**src/rtl/seq_detect_pkg.sv**
```systemverilog
// Shared state encoding, parameter defaults and pattern-length clamp for the
// serial pattern detector.
package seq_detect_pkg;

  localparam int PAT_W_DEFAULT = 8;
  localparam int CNT_W_DEFAULT = 8;

  // Longest supported pattern; out-of-range lengths fall back to this.
  localparam logic [3:0] LEN_MAX = 4'd8;

  typedef enum logic [1:0] {
    IDLE  = 2'd0,
    ARMED = 2'd1,
    SHIFT = 2'd2
  } ctrlState;

  // A length of zero or beyond LEN_MAX makes no sense, so treat it as LEN_MAX.
  function automatic logic [3:0] clampLen(input logic [3:0] len);
    if ((len == 4'd0) || (len > LEN_MAX)) begin
      return LEN_MAX;
    end
    return len;
  endfunction

endpackage

```
**src/rtl/seq_match_core.sv**
```systemverilog
// Bit-level match engine: keeps the recent bit history and a fill count of how
// many of those bits are still eligible, and flags a hit when the newest len
// bits equal the pattern.
module seq_match_core
  import seq_detect_pkg::*;
#(
  parameter int PAT_W = PAT_W_DEFAULT
) (
  input  logic             clk,
  input  logic             reset,
  input  logic             clear_i,
  input  logic             bit_i,
  input  logic             bit_en_i,
  input  logic [PAT_W-1:0] pattern_i,
  input  logic [3:0]       len_i,
  input  logic             overlap_i,
  output logic             hit_o
);

  logic [PAT_W-1:0] hist_q, hist_d;
  logic [3:0]       fill_q, fill_d;
  logic [PAT_W-1:0] histShifted;
  logic [PAT_W-1:0] lenMask;
  logic [3:0]       fillInc;
  logic             hitNow;

  assign histShifted = {hist_q[PAT_W-2:0], bit_i};
  assign fillInc     = (fill_q >= len_i) ? len_i : (fill_q + 4'd1);

  // Build a mask covering the low len bits so only the active pattern is compared.
  always_comb begin
    lenMask = '0;
    for (int i = 0; i < PAT_W; i++) begin
      lenMask[i] = (i < int'(len_i));
    end
  end

  // The incoming bit counts toward fill, so a hit needs the incremented fill to reach len.
  assign hitNow = bit_en_i && (fillInc == len_i) &&
                  (((histShifted ^ pattern_i) & lenMask) == '0);
  assign hit_o  = hitNow;

  // Shift history and update fill; non-overlap hits consume their bits by zeroing fill.
  always_comb begin
    hist_d = hist_q;
    fill_d = fill_q;
    if (clear_i) begin
      hist_d = '0;
      fill_d = '0;
    end else if (bit_en_i) begin
      hist_d = histShifted;
      if (hitNow && !overlap_i) begin
        fill_d = '0;
      end else begin
        fill_d = fillInc;
      end
    end
  end

  // History and fill registers.
  always_ff @(posedge clk or posedge reset) begin
    if (reset) begin
      hist_q <= '0;
      fill_q <= '0;
    end else begin
      hist_q <= hist_d;
      fill_q <= fill_d;
    end
  end

endmodule

```
**src/rtl/seq_detect_ctrl.sv**
```systemverilog
// Pattern detector controller: accepts bytes over a valid/ready handshake,
// serializes them MSB first into the match core, and keeps a saturating match
// counter with a sticky threshold interrupt.
module seq_detect_ctrl
  import seq_detect_pkg::*;
#(
  parameter int PAT_W = PAT_W_DEFAULT,
  parameter int CNT_W = CNT_W_DEFAULT
) (
  input  logic             clk,
  input  logic             reset,
  input  logic             cfg_we,
  input  logic [PAT_W-1:0] cfg_pattern,
  input  logic [3:0]       cfg_len,
  input  logic             cfg_overlap,
  input  logic [CNT_W-1:0] cfg_thresh,
  input  logic             start,
  input  logic             stop,
  input  logic             s_valid,
  input  logic [PAT_W-1:0] s_data,
  output logic             s_ready,
  output logic             busy,
  output logic             match,
  output logic [CNT_W-1:0] match_count,
  output logic             irq,
  input  logic             irq_clr
);

  localparam int BC_W = $clog2(PAT_W + 1);

  ctrlState         state_q, state_d;
  logic [PAT_W-1:0] shiftReg_q, shiftReg_d;
  logic [BC_W-1:0]  bitCnt_q, bitCnt_d;
  logic             stopPend_q, stopPend_d;

  logic [PAT_W-1:0] cfgPattern_q, cfgPattern_d;
  logic [3:0]       cfgLen_q, cfgLen_d;
  logic             cfgOverlap_q, cfgOverlap_d;
  logic [CNT_W-1:0] cfgThresh_q, cfgThresh_d;

  logic [CNT_W-1:0] count_q, count_d;
  logic [CNT_W-1:0] countInc;
  logic             irq_q, irq_d;
  logic             match_q, match_d;

  logic             coreClear;
  logic             coreBitEn;
  logic             coreHit;
  logic             irqSet;

  // Stop wins over a same-cycle accept, so ready is withdrawn while stop is high.
  assign s_ready     = (state_q == ARMED) && !stop;
  assign busy        = (state_q != IDLE);
  assign match       = match_q;
  assign match_count = count_q;
  assign irq         = irq_q;

  // Controller FSM and serializer: one byte per accept, PAT_W bit-cycles in SHIFT.
  always_comb begin
    state_d    = state_q;
    shiftReg_d = shiftReg_q;
    bitCnt_d   = bitCnt_q;
    stopPend_d = stopPend_q;
    coreClear  = 1'b0;
    coreBitEn  = 1'b0;
    case (state_q)
      IDLE: begin
        if (start) begin
          state_d    = ARMED;
          coreClear  = 1'b1;
          stopPend_d = 1'b0;
        end
      end
      ARMED: begin
        if (stop) begin
          state_d = IDLE;
        end else if (s_valid) begin
          state_d    = SHIFT;
          shiftReg_d = s_data;
          bitCnt_d   = '0;
          stopPend_d = 1'b0;
        end
      end
      SHIFT: begin
        coreBitEn  = 1'b1;
        shiftReg_d = {shiftReg_q[PAT_W-2:0], 1'b0};
        bitCnt_d   = bitCnt_q + BC_W'(1);
        if (stop) begin
          stopPend_d = 1'b1;
        end
        if (bitCnt_q == BC_W'(PAT_W - 1)) begin
          bitCnt_d   = '0;
          stopPend_d = 1'b0;
          state_d    = (stopPend_q || stop) ? IDLE : ARMED;
        end
      end
      default: begin
        state_d = IDLE;
      end
    endcase
  end

  // Configuration is only writable while idle so a running search never changes underfoot.
  always_comb begin
    cfgPattern_d = cfgPattern_q;
    cfgLen_d     = cfgLen_q;
    cfgOverlap_d = cfgOverlap_q;
    cfgThresh_d  = cfgThresh_q;
    if ((state_q == IDLE) && cfg_we) begin
      cfgPattern_d = cfg_pattern;
      cfgLen_d     = clampLen(cfg_len);
      cfgOverlap_d = cfg_overlap;
      cfgThresh_d  = cfg_thresh;
    end
  end

  // Saturating match counter and sticky irq; a new threshold crossing beats irq_clr.
  always_comb begin
    count_d  = count_q;
    irq_d    = irq_q;
    match_d  = coreHit;
    countInc = count_q + CNT_W'(1);
    irqSet   = coreHit && (count_q != {CNT_W{1'b1}}) &&
               (countInc == cfgThresh_q) && (cfgThresh_q != '0);
    if (coreClear) begin
      count_d = '0;
      irq_d   = 1'b0;
    end else begin
      if (coreHit && (count_q != {CNT_W{1'b1}})) begin
        count_d = countInc;
      end
      if (irqSet) begin
        irq_d = 1'b1;
      end else if (irq_clr) begin
        irq_d = 1'b0;
      end
    end
  end

  // All controller state registers; reset abandons any byte in flight.
  always_ff @(posedge clk or posedge reset) begin
    if (reset) begin
      state_q      <= IDLE;
      shiftReg_q   <= '0;
      bitCnt_q     <= '0;
      stopPend_q   <= 1'b0;
      cfgPattern_q <= '0;
      cfgLen_q     <= LEN_MAX;
      cfgOverlap_q <= 1'b0;
      cfgThresh_q  <= '0;
      count_q      <= '0;
      irq_q        <= 1'b0;
      match_q      <= 1'b0;
    end else begin
      state_q      <= state_d;
      shiftReg_q   <= shiftReg_d;
      bitCnt_q     <= bitCnt_d;
      stopPend_q   <= stopPend_d;
      cfgPattern_q <= cfgPattern_d;
      cfgLen_q     <= cfgLen_d;
      cfgOverlap_q <= cfgOverlap_d;
      cfgThresh_q  <= cfgThresh_d;
      count_q      <= count_d;
      irq_q        <= irq_d;
      match_q      <= match_d;
    end
  end

  seq_match_core #(
    .PAT_W(PAT_W)
  ) u_core (
    .clk      (clk),
    .reset    (reset),
    .clear_i  (coreClear),
    .bit_i    (shiftReg_q[PAT_W-1]),
    .bit_en_i (coreBitEn),
    .pattern_i(cfgPattern_q),
    .len_i    (cfgLen_q),
    .overlap_i(cfgOverlap_q),
    .hit_o    (coreHit)
  );

endmodule
```
**config.mk**
```make
export PLATFORM = ihp-sg13g2
export DESIGN_NAME = seq_detect_ctrl
export DESIGN_NICKNAME = d
export VERILOG_FILES = /design/src/rtl/seq_detect_pkg.sv /design/src/rtl/seq_match_core.sv /design/src/rtl/seq_detect_ctrl.sv
export SDC_FILE = /design/constraint.sdc
export NUM_CORES = 1
export LEC_CHECK = 0
export BUFFER_PORTS_ARGS = -buffer_cell sg13g2_buf_2
export CAP_MARGIN = 30
export CELL_PAD_IN_SITES_DETAIL_PLACEMENT = 1
export CELL_PAD_IN_SITES_GLOBAL_PLACEMENT = 2
export CORE_MARGIN = 20
export CORE_UTILIZATION = 42
export CTS_BUF_LIST = sg13g2_buf_8
export CTS_CLUSTER_SIZE = 6
export DETAILED_ROUTE_END_ITERATION = 16
export PLACE_DENSITY_LB_ADDON = 0.1
export SYNTH_ARGS = -nofsm -noshare
export SYNTH_HDL_FRONTEND = slang
export SYNTH_SLANG_ARGS = --single-unit
```
**constraint.sdc**
```tcl
create_clock -name clk -period 2.9 [get_ports clk]
set_input_delay 0.58 -clock clk [delete_from_list [all_inputs] [get_ports clk]]
set_output_delay 0.58 -clock clk [all_outputs]
set_load 0.02 [all_outputs]
```
**ihp-sg13g2_excerpts/config.mk**
```make
# Excerpt of ihp-sg13g2/config.mk
# The design's config.mk overrides what is set with ?=.
export DONT_USE_CELLS += \
sg13g2_lgcp_1 \
sg13g2_sighold \
sg13g2_slgcp_1 \
sg13g2_dfrbp_2
export IO_PLACER_V ?= Metal2
export IO_PLACER_H ?= Metal3
export MIN_ROUTING_LAYER    ?= Metal2
export MAX_ROUTING_LAYER    ?= Metal5
```
**ihp-sg13g2_excerpts/tech.lef**
```lef
# Excerpt of ihp-sg13g2/lef/sg13g2_tech.lef
LAYER Metal2
  TYPE ROUTING ;
  DIRECTION VERTICAL ;
  PITCH 0.48 ;
  WIDTH 0.20 ;
END Metal2
LAYER Metal3
  TYPE ROUTING ;
  DIRECTION HORIZONTAL ;
  PITCH 0.42 ;
  WIDTH 0.20 ;
END Metal3
LAYER Metal4
  TYPE ROUTING ;
  DIRECTION VERTICAL ;
  PITCH 0.48 ;
  WIDTH 0.20 ;
END Metal4
LAYER Metal5
  TYPE ROUTING ;
  DIRECTION HORIZONTAL ;
  PITCH 0.42 ;
  WIDTH 0.20 ;
END Metal5
# Excerpt of ihp-sg13g2/lef/sg13g2_stdcell.lef
SITE CoreSite
  CLASS CORE ;
  SIZE 0.48 BY 3.78 ;
END CoreSite
```
**ihp-sg13g2_excerpts/setRC.tcl**
```tcl
# Excerpt of ihp-sg13g2/setRC.tcl
# kohm/um and pF/um, for estimates until the routed wires are extracted.
set_layer_rc -layer Metal2 -resistance 2.53519E-03 -capacitance 1.69121E-04
set_layer_rc -layer Metal3 -resistance 1.54329E-03 -capacitance 1.82832E-04
set_layer_rc -layer Metal4 -resistance 6.31424E-04 -capacitance 1.66454E-04
set_layer_rc -layer Metal5 -resistance 6.84051E-04 -capacitance 8.57431E-05
set_wire_rc -signal -resistance 2.07259E-03 -capacitance 1.73072E-04
set_wire_rc -clock -resistance 2.48603E-03 -capacitance 1.44812E-04
```
**ihp-sg13g2_excerpts/cells.lib**
```liberty
/* An excerpt, not the whole library; the values are those that the flow read. Cells: for some kinds
   of gate, the type with the most total area after synthesis (run 1). Some cells of the worst setup
   path after synthesis (run 1) are included. Delay tables are given for some arcs of that path, cut
   to the rows and columns near its slews and loads. Further tables are examples, with their first
   few index points only. Everything else is left out. */
/* ihp-sg13g2/lib/sg13g2_stdcell_typ_1p20V_25C.lib */
library (sg13g2_stdcell_typ_1p20V_25C) {
  delay_model : table_lookup;
  capacitive_load_unit (1,pf);
  leakage_power_unit : "1pW";
  time_unit : "1ns";
  voltage_unit : "1V";
  input_threshold_pct_fall : 50;
  input_threshold_pct_rise : 50;
  nom_temperature : 25;
  nom_voltage : 1.2;
  output_threshold_pct_fall : 50;
  output_threshold_pct_rise : 50;
  slew_lower_threshold_pct_fall : 20;
  slew_lower_threshold_pct_rise : 20;
  slew_upper_threshold_pct_fall : 80;
  slew_upper_threshold_pct_rise : 80;
  operating_conditions (sg13g2_stdcell_typ_1p20V_25C) {
    process : 1;
    temperature : 25;
    voltage : 1.2;
  }
  power_lut_template (POWER_7x7ds1) {
    variable_1 : input_transition_time;
    variable_2 : total_output_net_capacitance;
  }
  lu_table_template (TIMING_DELAY_7x7ds1) {
    variable_1 : input_net_transition;
    variable_2 : total_output_net_capacitance;
  }
  power_lut_template (passive_POWER_7x1ds1) {
    variable_1 : input_transition_time;
  }
  cell (sg13g2_dfrbpq_1) {
    area : 48.9888;
    cell_leakage_power : 510.516;
    pin (Q) {
      direction : "output";
      function : "IQ";
      max_capacitance : 0.3;
    }
    pin (CLK) {
      direction : "input";
      capacitance : 0.00276968;
      internal_power () {
        rise_power (passive_POWER_7x1ds1) {
          index_1 ("0.0186, 0.0966");
          values ( \
            "0.0110468, 0.0106605" \
          );
        }
      }
    }
    pin (D) {
      direction : "input";
      capacitance : 0.00141962;
    }
    pin (RESET_B) {
      direction : "input";
      capacitance : 0.00508666;
    }
    ff (IQ,IQN) {
      clear : "RESET_B'";
      clocked_on : "CLK";
      next_state : "D";
    }
  }
  cell (sg13g2_mux2_1) {
    area : 18.144;
    cell_leakage_power : 246.339;
    pin (X) {
      direction : "output";
      function : "(!S*A0)+(S*A1)";
      max_capacitance : 0.3;
    }
    pin (A0) {
      direction : "input";
      capacitance : 0.00278055;
    }
    pin (A1) {
      direction : "input";
      capacitance : 0.00288461;
    }
    pin (S) {
      direction : "input";
      capacitance : 0.00505031;
    }
  }
  cell (sg13g2_nand2_1) {
    area : 7.2576;
    cell_leakage_power : 81.2456;
    pin (Y) {
      direction : "output";
      function : "!(A*B)";
      max_capacitance : 0.3;
    }
    pin (A) {
      direction : "input";
      capacitance : 0.00288593;
    }
    pin (B) {
      direction : "input";
      capacitance : 0.00297812;
    }
  }
  cell (sg13g2_nor2_1) {
    area : 7.2576;
    cell_leakage_power : 82.9235;
    pin (Y) {
      direction : "output";
      function : "!(A+B)";
      max_capacitance : 0.3;
    }
    pin (A) {
      direction : "input";
      capacitance : 0.00304068;
    }
    pin (B) {
      direction : "input";
      capacitance : 0.00291906;
    }
  }
  cell (sg13g2_nor3_1) {
    area : 9.072;
    pin (Y) {
      direction : "output";
      function : "!(A+B+C)";
      max_capacitance : 0.3;
      timing () {
        related_pin : "C";
        timing_sense : negative_unate;
        timing_type : combinational;
        cell_rise (TIMING_DELAY_7x7ds1) {
          index_1 ("0.0186, 0.0966");
          index_2 ("0.0234, 0.039");
          values ( \
            "0.255903, 0.392517", \
            "0.28532, 0.42247" \
          );
        }
      }
    }
    pin (A) {
      direction : "input";
      capacitance : 0.00301098;
    }
    pin (B) {
      direction : "input";
      capacitance : 0.00302226;
    }
    pin (C) {
      direction : "input";
      capacitance : 0.00289876;
    }
  }
  cell (sg13g2_o21ai_1) {
    area : 9.072;
    cell_leakage_power : 126.64;
    pin (Y) {
      direction : "output";
      function : "!((A1+A2)*B1)";
      max_capacitance : 0.3;
      internal_power () {
        related_pin : "B1";
        rise_power (POWER_7x7ds1) {
          index_1 ("0.0186, 0.0966, 0.174");
          index_2 ("0.001, 0.0234, 0.039");
          values ( \
            "0.00172614, 0.00224959, 0.00224182", \
            "0.00156982, 0.00200902, 0.00204874", \
            "0.00172095, 0.00186158, 0.00200056" \
          );
        }
      }
    }
    pin (A1) {
      direction : "input";
      capacitance : 0.00337155;
    }
    pin (A2) {
      direction : "input";
      capacitance : 0.0033406;
    }
    pin (B1) {
      direction : "input";
      capacitance : 0.00320963;
    }
  }
}
```
Cells and area after synthesis (run 1), for the excerpt's cell types:

Instances and area
* dfrbpq_1: count 57, total area 2792.4 um2
* o21ai_1: count 43, total area 390.1 um2
* mux2_1: count 21, total area 381.0 um2
* nor2_1: count 27, total area 196.0 um2
* nand2_1: count 24, total area 174.2 um2
* nor3_1: count 11, total area 99.8 um2
* types not in the excerpt (25): count 147, total area 1476.9 um2
* all cells: count 330, total area 5510.3 um2

Cell delays on the worst setup path before layout (run 1):

OpenSTA, ideal clock, no wires.

* path type: input -> output
* arrival at the input port: 0.5800 ns

Arc by arc
* nor3_1: arc C->Y, transitions fall->rise, input transition 0.0000 ns, load 0.0291 pF, cell delay 0.2988 ns, output arrival 0.8788 ns

* arrival time: 0.8788 ns
* data required time: 2.3200 ns
* setup slack: 1.4412 ns

==> summary.md, run 1 <==
| Metric | Value |
|---|---|
| Metal2 Wirelength | 5522 um |
| Routed len/inst | 25.75 um |
| Fin crit period | 1781 ps |
| Crit-path max FO | 8 |
| First-pass iteration count of the detailed router | 4 |
| CTS Hold Buffers Added | 0 |
| Sequential-to-total area share from yosys stat | 50.68% |
| Final Hold Vio Count | 0 |
| I/O Pins | 48 |
| Port bufs | 47 |
| DP Worst Slack | 1107 ps |
| Max Clock Freq | 561.6 MHz |
| Synth area leader | dfrbpq_1 |
| Worst Hold Class | reg2reg |
| Final ANT Viol Nets | 0 |
| Antenna Cells | 0 |
| Pwr Density | 460.4 nW/um^2 |
| Final Cell Area | 6399 sq um |
| DRC viols | 0 |
| TNS Setup | 0 ps |
| Layout Utilization | 51.10% |
| Final Skew | 3.674 ps |
| Status | finished with violations |
| Mean Syn Cell Area | 16.70 sq um |
| Post-CTS sizing | 0 |
| Leakage power | 0.3786 uW |
| Largest stage delay, worst path | 320 ps |
| Fillcell total | 867 |
| Top FF cell, synth | dfrbpq_1 |
| Vias in the first global route | 2728 |
| Initial detailed-routing violation count | 82 |
| Total global routing overflow | 0 |
| Die height | 154.5 um |
| Sink Count | 57 |
| Pins over their fanout limit | 1 |
| Share of layout cells above drive strength 1 | 17.76% |
| Root buffer cell | buf_8 |
| Critical path, cell by cell | buf_1 -> nand2b_1 -> a21oi_2 -> a221oi_1 -> or2_1 -> o21ai_1 -> buf_1 -> inv_2 -> nand2_2 -> mux2_1 |
| Vias | 2491 |
| Most numerous cell in the Yosys netlist | dfrbpq_1 |
| Failing checks | fanout limit |
| RSZ-0062 raised after global routing | no |
| Die ar. | 23880 sq um |
| Max Cap Violations | 0 |
| N_taps | 0 |
| Top sig layer | Metal4 |
| Top post-synthesis cells by count | 57 x dfrbpq_1, 43 x o21ai_1, 27 x nor2_1 |
| Clock Path Buffers | 2 |
| First-pass GRT wire length | 17210 um |
| Max_slew headroom | 85.30% |
| WL Metal4 | 69 um |
| Synth unique cells | 31 |
| Nets | 442 |
| Core ar. | 12520 sq um |
| Flop and latch count out of synthesis | 57 |
| Placed cell area | 5960 sq um |
| Dpl hpwl | 8126 um |
| Final slew viol count | 0 |
| Synth-to-layout area growth | 16.13% |
| Final Cycle Share | 61.40% |
| Initial Util | 44.00% |
| Setup crit start kind | flop |
| Ranking of synthesized cells by area | dfrbpq_1 51%, o21ai_1 7.1%, mux2_1 6.9% |
| Syn_nets | 366 |
| Endpoints failing setup | 0 |
| DR WL Metal3 | 4990 um |
| Die X | 154.5 um |
| WP data arrival | 1890 ps |
| CP required | 3010 ps |
| Setup WS post-layout | 1119 ps |
| Worst setup path category | reg2reg |
| Inst Count DP | 387 |
| Clock Pin Slew Worst Setup and Hold Paths | 30 ps |
| Worst path slowest cell | o21ai_1 |
| Mapped Cells | 330 |
| CTS tree | built |
| Antenna violations before repair | 0 |
| Element type at the critical path end | flop |
| Row count | 29 |
| GP Congestion | 0.5028 |
| CTS Buf Count | 17 |
| Mapped Area | 5510 sq um |
| Clock latency on the worst-skew pair | 220 ps |
| Via density | 6.061 |
| Gr usage total | 6.415% |
| Peak VDD IR | 0.004938 V |
| Share of the synthesized area in the top cell type | 50.68% |
| Largest net degree at the start of global routing | 17 |
| Max H-tree Level | 4 |
| Finished Layout Cells | 411 |
| Slew of the pin with the lowest slew margin | 368.6 ps |
| Most used cell, CP | buf_1 |
| Routed WL | 10580 um |
| Postcts setup bufs | 0 |
| Yosys Warn Count | 1 |
[placed cells by master (no fill, tap or decap), drive strengths merged]
cell and count:
a21o 4, a21oi 20, a221oi 7, a22oi 1, and2 5, and3 1, buf 86, dfrbpq 57
inv 32, mux2 21, nand2 25, nand2b 11, nand3 19, nand3b 3, nand4 3, nor2 29
nor2b 5, nor3 11, nor4 2, o21ai 43, or2 6, or3 3, xnor2 5, xor2 12
[flip-flops by register name, indices dropped and copies added (netlist names), 2 cells and up]
register,cells
cfgPattern_q,8
bitCnt_q,4
match_count,8
state_q,2
u_core.hist_q,7
shiftReg_q,8
cfgThresh_q,8
u_core.fill_q,4
cfgLen_q,4
[worst paths after layout]
path	from	end	slack [ps]	depth (start not counted)
min	bitCnt_q[3]	bitCnt_q[3]	280	1
min in group asynchronous	reset	state_q[0]	700	2
min reg2reg	bitCnt_q[3]	bitCnt_q[3]	280	1
max	cfgLen_q[1]	match_count[0]	1120	10
max in group asynchronous	reset	cfgLen_q[0]	1520	5
max reg2reg	cfgLen_q[1]	match_count[0]	1120	10
[cells by family (layout without fill, tap and decap cells)]
| group | after synthesis | after routing | share of synthesized area [%] |
|---|---|---|---|
| AND/OR/NAND/NOR | 123 | 123 | 19.49 |
| flip-flops | 57 | 57 | 50.68 |
| XOR/XNOR | 17 | 17 | 4.478 |
| multiplexers | 21 | 21 | 6.915 |
| AO/OA/AOI/OAI | 75 | 75 | 13.43 |
| buffers and inverters | 37 | 118 | 5.005 |
[per-stage QoR]
stage | hold slack [ps] | total power [uW]
3_3_place_gp | 266.6 | 2272
4_1_cts | 279.8 | 2973
6_report | 278.5 | 2946
3_5_place_dp | 271.3 | 2292
2_1_floorplan | 258.0 | 2098
5_1_grt | 291.1 | 3112
[critical path, delay by kind of cell, from the launching register on]
family / cells / cell delay [ps]
compound gates: 3 / 500
buf+inv: 3 / 490
flops: 1 / 180
mux: 1 / 160
simple gates: 3 / 340
[power by group]
part,switching (uW),internal [uW]
registers,144,1420
clock network,236,432
logic,369,344
[cell type report]
class | count | area, sq um | share of cell area, %
sequential | 57 | 2792 | 43.63
inverter | 25 | 137.9 | 2.155
clock inverter | 7 | 38.10 | 0.5954
timing repair buffer | 69 | 587.9 | 9.186
clock buffer | 17 | 401.0 | 6.266
multi-input combinational | 236 | 2442 | 38.16
[layer usage]
metal | global-route usage, % | vias up
Metal3 | 11.03 | 18
Metal5 | 0 | -
Metal1 | - | 1333
Metal4 | 0 | 0
Metal2 | 15.08 | 1140
Note: power is estimated with default switching activity, not from simulation.
==> run 2, diff against run 1 <==
Settings changed: ABC_AREA set to 1, CORE_UTILIZATION 42 to 37.
Clock period 2.9 ns to 1.9 ns, I/O delays scaled along.
==> summary.md, run 2 <==
| Metric | Value |
|---|---|
| Status | finished with violations (unchanged) |
| Failing checks | fanout limit (unchanged) |
| Yosys Warn Count | 1 (unchanged) |
| Share of the synthesized area in the top cell type | 50.64% (was 50.68%) |
| Clock Pin Slew Worst Setup and Hold Paths | 30 ps (about the same) |
| Routed WL | 11220 um (was 10580 um) |
| Mean Syn Cell Area | 14.66 sq um (was 16.70 sq um) |
| WP data arrival | 1610 ps (was 1890 ps) |
| Setup crit start kind | flop (unchanged) |
| Post-CTS sizing | 0 (unchanged) |
| Pwr Density | 716.7 nW/um^2 (was 460.4 nW/um^2) |
| TNS Setup | 0 ps (unchanged) |
| Max H-tree Level | 4 (unchanged) |
| Sequential-to-total area share from yosys stat | 50.64% (was 50.68%) |
| Pins over their fanout limit | 1 (unchanged) |
| Fillcell total | 1032 (was 867) |
| Final ANT Viol Nets | 0 (unchanged) |
| Max Cap Violations | 0 (unchanged) |
| Commonest non-fill, non-tap cell in the layout | nand2_1 (was dfrbpq_1) |
| Element type at the critical path end | flop (unchanged) |
| CTS Hold Buffers Added | 0 (unchanged) |
| Mapped Area | 5514 sq um (was 5510 sq um) |
| I/O Pins | 48 (unchanged) |
| Syn_nets | 412 (was 366) |
| Max Clock Freq | 662.7 MHz (was 561.6 MHz) |
| Die ar. | 26270 sq um (was 23880 sq um) |
| Via density | 5.656 (was 6.061) |
| Top post-synthesis cells by count | 92 x nand2_1, 57 x dfrbpq_1, 50 x inv_1 (was 57 x dfrbpq_1, 43 x o21ai_1, 27 x nor2_1) |
| Final hold slack | 273.1 ps (was 278.5 ps) |
| CP required | 2000 ps (was 3010 ps) |
| Die height | 162.1 um (was 154.5 um) |
| Largest net degree at the start of global routing | 17 (unchanged) |
| CTS Buf Count | 17 (unchanged) |
| Nets | 493 (was 442) |
| Fin crit period | 1509 ps (was 1781 ps) |
| Root buffer cell | buf_8 (unchanged) |
| Row count | 31 (was 29) |
| Gr usage total | 6.177% (was 6.415%) |
| Sink Count | 57 (unchanged) |
| Peak VDD IR | 0.01188 V (was 0.004938 V) |
| Die X | 162.1 um (was 154.5 um) |
| Mapped Cells | 376 (was 330) |
| Crit-path max FO | 8 (unchanged) |
| RSZ-0062 raised after global routing | no (unchanged) |
| DP Worst Slack | 227.2 ps (was 1107 ps) |
| GP Congestion | 0.4962 (was 0.5028) |
| Slew of the pin with the lowest slew margin | 310.1 ps (was 368.6 ps) |
| Core ar. | 14230 sq um (was 12520 sq um) |
| Max_slew headroom | 87.63% (was 85.30%) |
| Antenna Cells | 0 (unchanged) |
| Postcts setup bufs | 0 (unchanged) |
| Most numerous cell in the Yosys netlist | nand2_1 (was dfrbpq_1) |
| Final Hold Vio Count | 0 (unchanged) |
| Synth unique cells | 24 (was 31) |
| Worst Hold Class | reg2reg (unchanged) |
| Vias in the first global route | 2850 (was 2728) |
| CTS tree | built (unchanged) |
| Initial Util | 38.75% (was 44.00%) |
| Worst setup path category | reg2reg (unchanged) |
| Dpl hpwl | 8843 um (was 8126 um) |
| Most frequent cells in the layout | 92 x nand2_1, 57 x inv_1, 57 x dfrbpq_1, 47 x buf_2, 37 x nor2_1 (was 57 x dfrbpq_1, 48 x buf_2, 43 x o21ai_1, 31 x inv_1, 27 x nor2_1) |
| Initial detailed-routing violation count | 101 (was 82) |
| Ranking of synthesized cells by area | dfrbpq_1 51%, nand2_1 12%, inv_1 4.9% (was dfrbpq_1 51%, o21ai_1 7.1%, mux2_1 6.9%) |
| Total global routing overflow | 0 (unchanged) |
| Top FF cell, synth | dfrbpq_1 (unchanged) |
| Placed cell area | 6049 sq um (was 5960 sq um) |
| Synth-to-layout area growth | 17.67% (was 16.13%) |
| N_taps | 0 (unchanged) |
| Final Skew | 6.314 ps (was 3.674 ps) |
| Flop and latch count out of synthesis | 57 (unchanged) |
| Clock latency on the worst-skew pair | 220 ps (about the same) |
| First-pass GRT wire length | 18200 um (was 17210 um) |
| Routed len/inst | 24.28 um (was 25.75 um) |
| Final Cycle Share | 79.42% (was 61.40%) |
| Clock Path Buffers | 2 (unchanged) |
| Setup WS post-layout | 391.0 ps (was 1119 ps) |
| First-pass iteration count of the detailed router | 4 (unchanged) |
| Vias | 2613 (was 2491) |
| DRC viols | 0 (unchanged) |
| Antenna violations before repair | 0 (unchanged) |
| Leakage power | 0.4720 uW (was 0.3786 uW) |
| Synth area leader | dfrbpq_1 (unchanged) |
| Share of layout cells above drive strength 1 | 16.67% (was 17.76%) |
| Port bufs | 47 (unchanged) |
| Final slew viol count | 0 (unchanged) |
| Final Cell Area | 6488 sq um (was 6399 sq um) |
| Endpoints failing setup | 0 (unchanged) |
-- run 2: changes by cell type in the layout (fill, tap and decap cells not counted), moves of 5 or more --
cell	before	now
xor2_1	12	5
nor2_1	27	37
nand2_1	24	92
or2_1	6	0
nor3_1	11	3
mux2_1	21	10
o21ai_1	43	15
and2_1	5	0
nand3_1	19	30
inv_1	31	57
-- run 2: worst max-delay path, stage by stage, from the launching register on --
cell and delay, ps:
dfrbpq_1 280, nand3_1 230, nor2_2 130, nand4_1 220, nor2_2 150, inv_2 60
nand3_1 140, nand3_1 110, nand2_1 50
-- run 2: power by group --
part | switching, uW | internal, uW
Clock | 367 | 660
Sequential | 189 | 2200
Combinational | 745 | 488
Total | 1300 | 3350
-- run 2: worst paths after layout --
path                                  end      startpoint  depth (start not counted)  slack, ps
max                        match_count[6]  match_count[0]                          8        390
max in group asynchronous     cfgLen_q[1]           reset                          4        950
max reg2reg                match_count[6]  match_count[0]                          8        390
min in group asynchronous  cfgThresh_q[1]           reset                          2        430
min reg2reg                   bitCnt_q[3]     bitCnt_q[3]                          2        270
min                           bitCnt_q[3]     bitCnt_q[3]                          2        270
-- run 2: kinds of logic after synthesis --
group                  synth area share, %
AO/OA/AOI/OAI                        8.950
XOR/XNOR                             3.422
buffers and inverters                6.515
flip-flops                           50.64
multiplexers                         3.291
AND/OR/NAND/NOR                      27.18
-- run 2: per-layer routing --
layer	track usage, %	vias to the layer above	wire, um
Metal4	0	0	36
Metal2	15.42	1183	6204
Metal3	9.925	9	4975
Metal1	-	1421	-
Metal5	0	-	0
-- run 2: cell type report --
class	count	area [sq um]	share of cell area [%]
Clock buffer	17	401.0	6.180
Inverter	55	315.7	4.866
Clock inverter	7	38.10	0.5872
Sequential cell	57	2792	43.04
Timing Repair Buffer	68	578.8	8.921
Multi-Input combinational cell	258	2362	36.41
-- run 2: stage by stage --
| step | power [uW] | instances | utilization (%) |
|---|---|---|---|
| global placement | 3623 | 438 | 42.51 |
| floorplan | 3277 | 376 | - |
| CTS | 4702 | 462 | 45.59 |
| detailed placement | 3663 | 438 | 42.51 |
| global route | 4966 | 462 | 45.59 |
| finish | 4650 | 462 | 45.59 |
==> run 3, diff against run 2 <==
Settings changed: CORE_UTILIZATION 37 to 34.
Clock period 1.9 ns to 1.2 ns, I/O delays scaled along.
==> summary.md, run 3 (synthesized netlist as in run 2, its figures left out) <==
| Metric | Value |
|---|---|
| Slew of the pin with the lowest slew margin | 236.3 ps (was 310.1 ps) |
| Antenna Cells | 0 (unchanged) |
| Most frequent cells in the layout | 76 x nand2_1, 67 x buf_1, 64 x inv_1, 55 x buf_2, 48 x dfrbpq_1 (was 92 x nand2_1, 57 x inv_1, 57 x dfrbpq_1, 47 x buf_2, 37 x nor2_1) |
| Final Skew | 5.873 ps (was 6.314 ps) |
| Total global routing overflow | 0 (unchanged) |
| CTS tree | built (unchanged) |
| Worst Hold Class | in2reg (was reg2reg) |
| Final Hold Vio Count | 0 (unchanged) |
| Most used cell, CP | nand2_2 (was nand3_1) |
| Max H-tree Level | 4 (unchanged) |
| CTS Buf Count | 17 (unchanged) |
| Setup WS post-layout | -10.75 ps (was 391.0 ps) |
| Power Internal | 5701 uW (was 3349 uW) |
| Sink Count | 57 (unchanged) |
| DRC viols | 0 (unchanged) |
| Pins over their fanout limit | 1 (unchanged) |
| WP data arrival | 1320 ps (was 1610 ps) |
| Status | finished with violations (unchanged) |
| CTS Hold Buffers Added | 0 (unchanged) |
| Gr usage total | 6.136% (was 6.177%) |
| Final Cell Area | 7285 sq um (was 6488 sq um) |
| I/O Pins | 48 (unchanged) |
| Crit-path max FO | 8 (unchanged) |
| Clock Path Buffers | 2 (unchanged) |
| Combinational share of power | 31.9% (was 26.5%) |
| Buffers & Inverters on Critical Path | 2 (was 1) |
| Final Cycle Share | 100.9% (was 79.42%) |
| Root buffer cell | buf_8 (unchanged) |
| Die ar. | 28010 sq um (was 26270 sq um) |
| Clock latency on the worst-skew pair | 220 ps (about the same) |
| Peak VDD IR | 0.03085 V (was 0.01188 V) |
| Synth-to-layout area growth | 32.12% (was 17.67%) |
| Nets | 558 (was 493) |
| Placed cell area | 6566 sq um (was 6049 sq um) |
| RSZ-0062 raised after global routing | yes (was no) |
| Vias in the first global route | 3111 (was 2850) |
| Switch share | 29.38% (was 27.98%) |
| GP Congestion | 0.4899 (was 0.4962) |
| Worst setup path category | reg2reg (unchanged) |
| TNS Setup | -11.16 ps (was 0 ps) |
| First-pass iteration count of the detailed router | 5 (was 4) |
| Routed len/inst | 23.27 um (was 24.28 um) |
| Net Sw Power | 2372 uW (was 1301 uW) |
| Antenna violations before repair | 0 (unchanged) |
| Setup crit start kind | flop (unchanged) |
| Max_slew headroom | 90.58% (was 87.63%) |
| Port bufs | 47 (unchanged) |
| Dpl hpwl | 9617 um (was 8843 um) |
| Fin crit period | 1211 ps (was 1509 ps) |
| CP required | 1310 ps (was 2000 ps) |
| Leakage power | 0.4868 uW (was 0.4720 uW) |
| Initial detailed-routing violation count | 119 (was 101) |
| R2R Setup Slk | -10 ps (was 390 ps) |
| CP delay by family, top | simple AND/OR/NAND/NOR gates (unchanged) |
| Initial Util | 35.97% (was 38.75%) |
| Flop pwr share | 47.0% (was 51.4%) |
| Die X | 167.4 um (was 162.1 um) |
| Max Cap Violations | 0 (unchanged) |
| First-pass GRT wire length | 19660 um (was 18200 um) |
| Final ANT Viol Nets | 0 (unchanged) |
| Via density | 5.260 (was 5.656) |
| Core ar. | 15330 sq um (was 14230 sq um) |
| Pwr Density | 1108 nW/um^2 (was 716.7 nW/um^2) |
| Row count | 32 (was 31) |
| Clock network fraction of design power | 21.0% (was 22.1%) |
| Die height | 167.4 um (was 162.1 um) |
| Worst path slowest cell | dfrbpq_2 (was dfrbpq_1) |
| Endpoints failing setup | 2 (was 0) |
| Max Clock Freq | 825.9 MHz (was 662.7 MHz) |
| Share of layout cells above drive strength 1 | 25.61% (was 16.67%) |
| Element type at the critical path end | flop (unchanged) |
| Final slew viol count | 0 (unchanged) |
| Vias | 2814 (was 2613) |
| Largest net degree at the start of global routing | 17 (unchanged) |
| Routed WL | 12450 um (was 11220 um) |
| Commonest non-fill, non-tap cell in the layout | nand2_1 (unchanged) |
| Failing checks | fanout limit, setup timing (was fanout limit) |
| Largest stage delay, worst path | 210 ps (was 280 ps) |
| Critical path, cell by cell | inv_4 -> nor3_2 -> nand2_2 -> nand2_2 -> nand3_1 -> nor2_2 -> nand2_2 -> nor3_2 -> buf_8 -> nand3_1 -> nand2_1 (was nand3_1 -> nor2_2 -> nand4_1 -> nor2_2 -> inv_2 -> nand3_1 -> nand3_1 -> nand2_1) |
| N_taps | 0 (unchanged) |
| Clock Pin Slew Worst Setup and Hold Paths | 30 ps (about the same) |
| Layout Utilization | 47.53% (was 45.59%) |
## run 3: through the flow
stage / hold slack, ps / power [uW] / std cells / setup WS [ps]
CTS: 182.0 / 7916 / 532 / -53.45
global route: 171.3 / 8570 / 535 / -137.1
floorplan: 247.2 / 5186 / 376 / 7.852
global placement: 256.4 / 6051 / 496 / -32.34
finish: 191.6 / 8073 / 535 / -10.75
detailed placement: 258.9 / 6124 / 496 / -75.59
## run 3: worst register-to-register path: cells and delay by family, from the launching register on
| family | cells | stage delay [ps] |
|---|---|---|
| buffers and inverters | 2 | 160 |
| DFF | 1 | 210 |
| and+or+nand+nor | 9 | 730 |
## run 3: worst paths after layout
check                            start               end  cells after the start
min in group asynchronous        reset  u_core.hist_q[4]                      2
max in group asynchronous        reset  u_core.hist_q[6]                      3
max reg2reg                cfgLen_q[3]               irq                     11
min                         cfg_len[1]       cfgLen_q[1]                      3
max                        cfgLen_q[3]               irq                     11
min reg2reg                bitCnt_q[3]       bitCnt_q[3]                      2
## run 3: layout make-up
type,count,area [sq um]
Fill cell,1130,8043
Sequential cell,57,2809
Multi-Input combinational cell,258,2482
Timing Repair Buffer,133,1190
Clock buffer,17,401.0
Inverter,55,321.1
Clock inverter,15,81.65
## run 3: power groups by stage
stage | Combinational [uW] | Sequential (uW) | Clock, uW
after floorplan | 1460 | 3720 | 0
after CTS | 2400 | 3790 | 1720
after global routing | 2910 | 3850 | 1810
after global placement | 2260 | 3790 | 0
after detailed placement | 2310 | 3810 | 0
final | 2580 | 3790 | 1700
## run 3: repair_timing
| action | CTS | global route |
|---|---|---|
| gates resized for setup | 9 | 39 |
| endpoints found under the setup margin | 13 | 19 |
| setup buffers | 4 | 3 |
| cloned | 0 | 0 |
| endpoints found under the hold margin | 0 | 0 |
| pin swaps | 10 | 14 |
## run 3: per-layer routing
metal   track usage [%]  vias to the layer above  routed length, um
Metal1                -                     1558                  -
Metal2            16.14                     1250               7345
Metal3            9.215                        6               5075
Metal4                0                        0                 26
Metal5                0                        -                  0
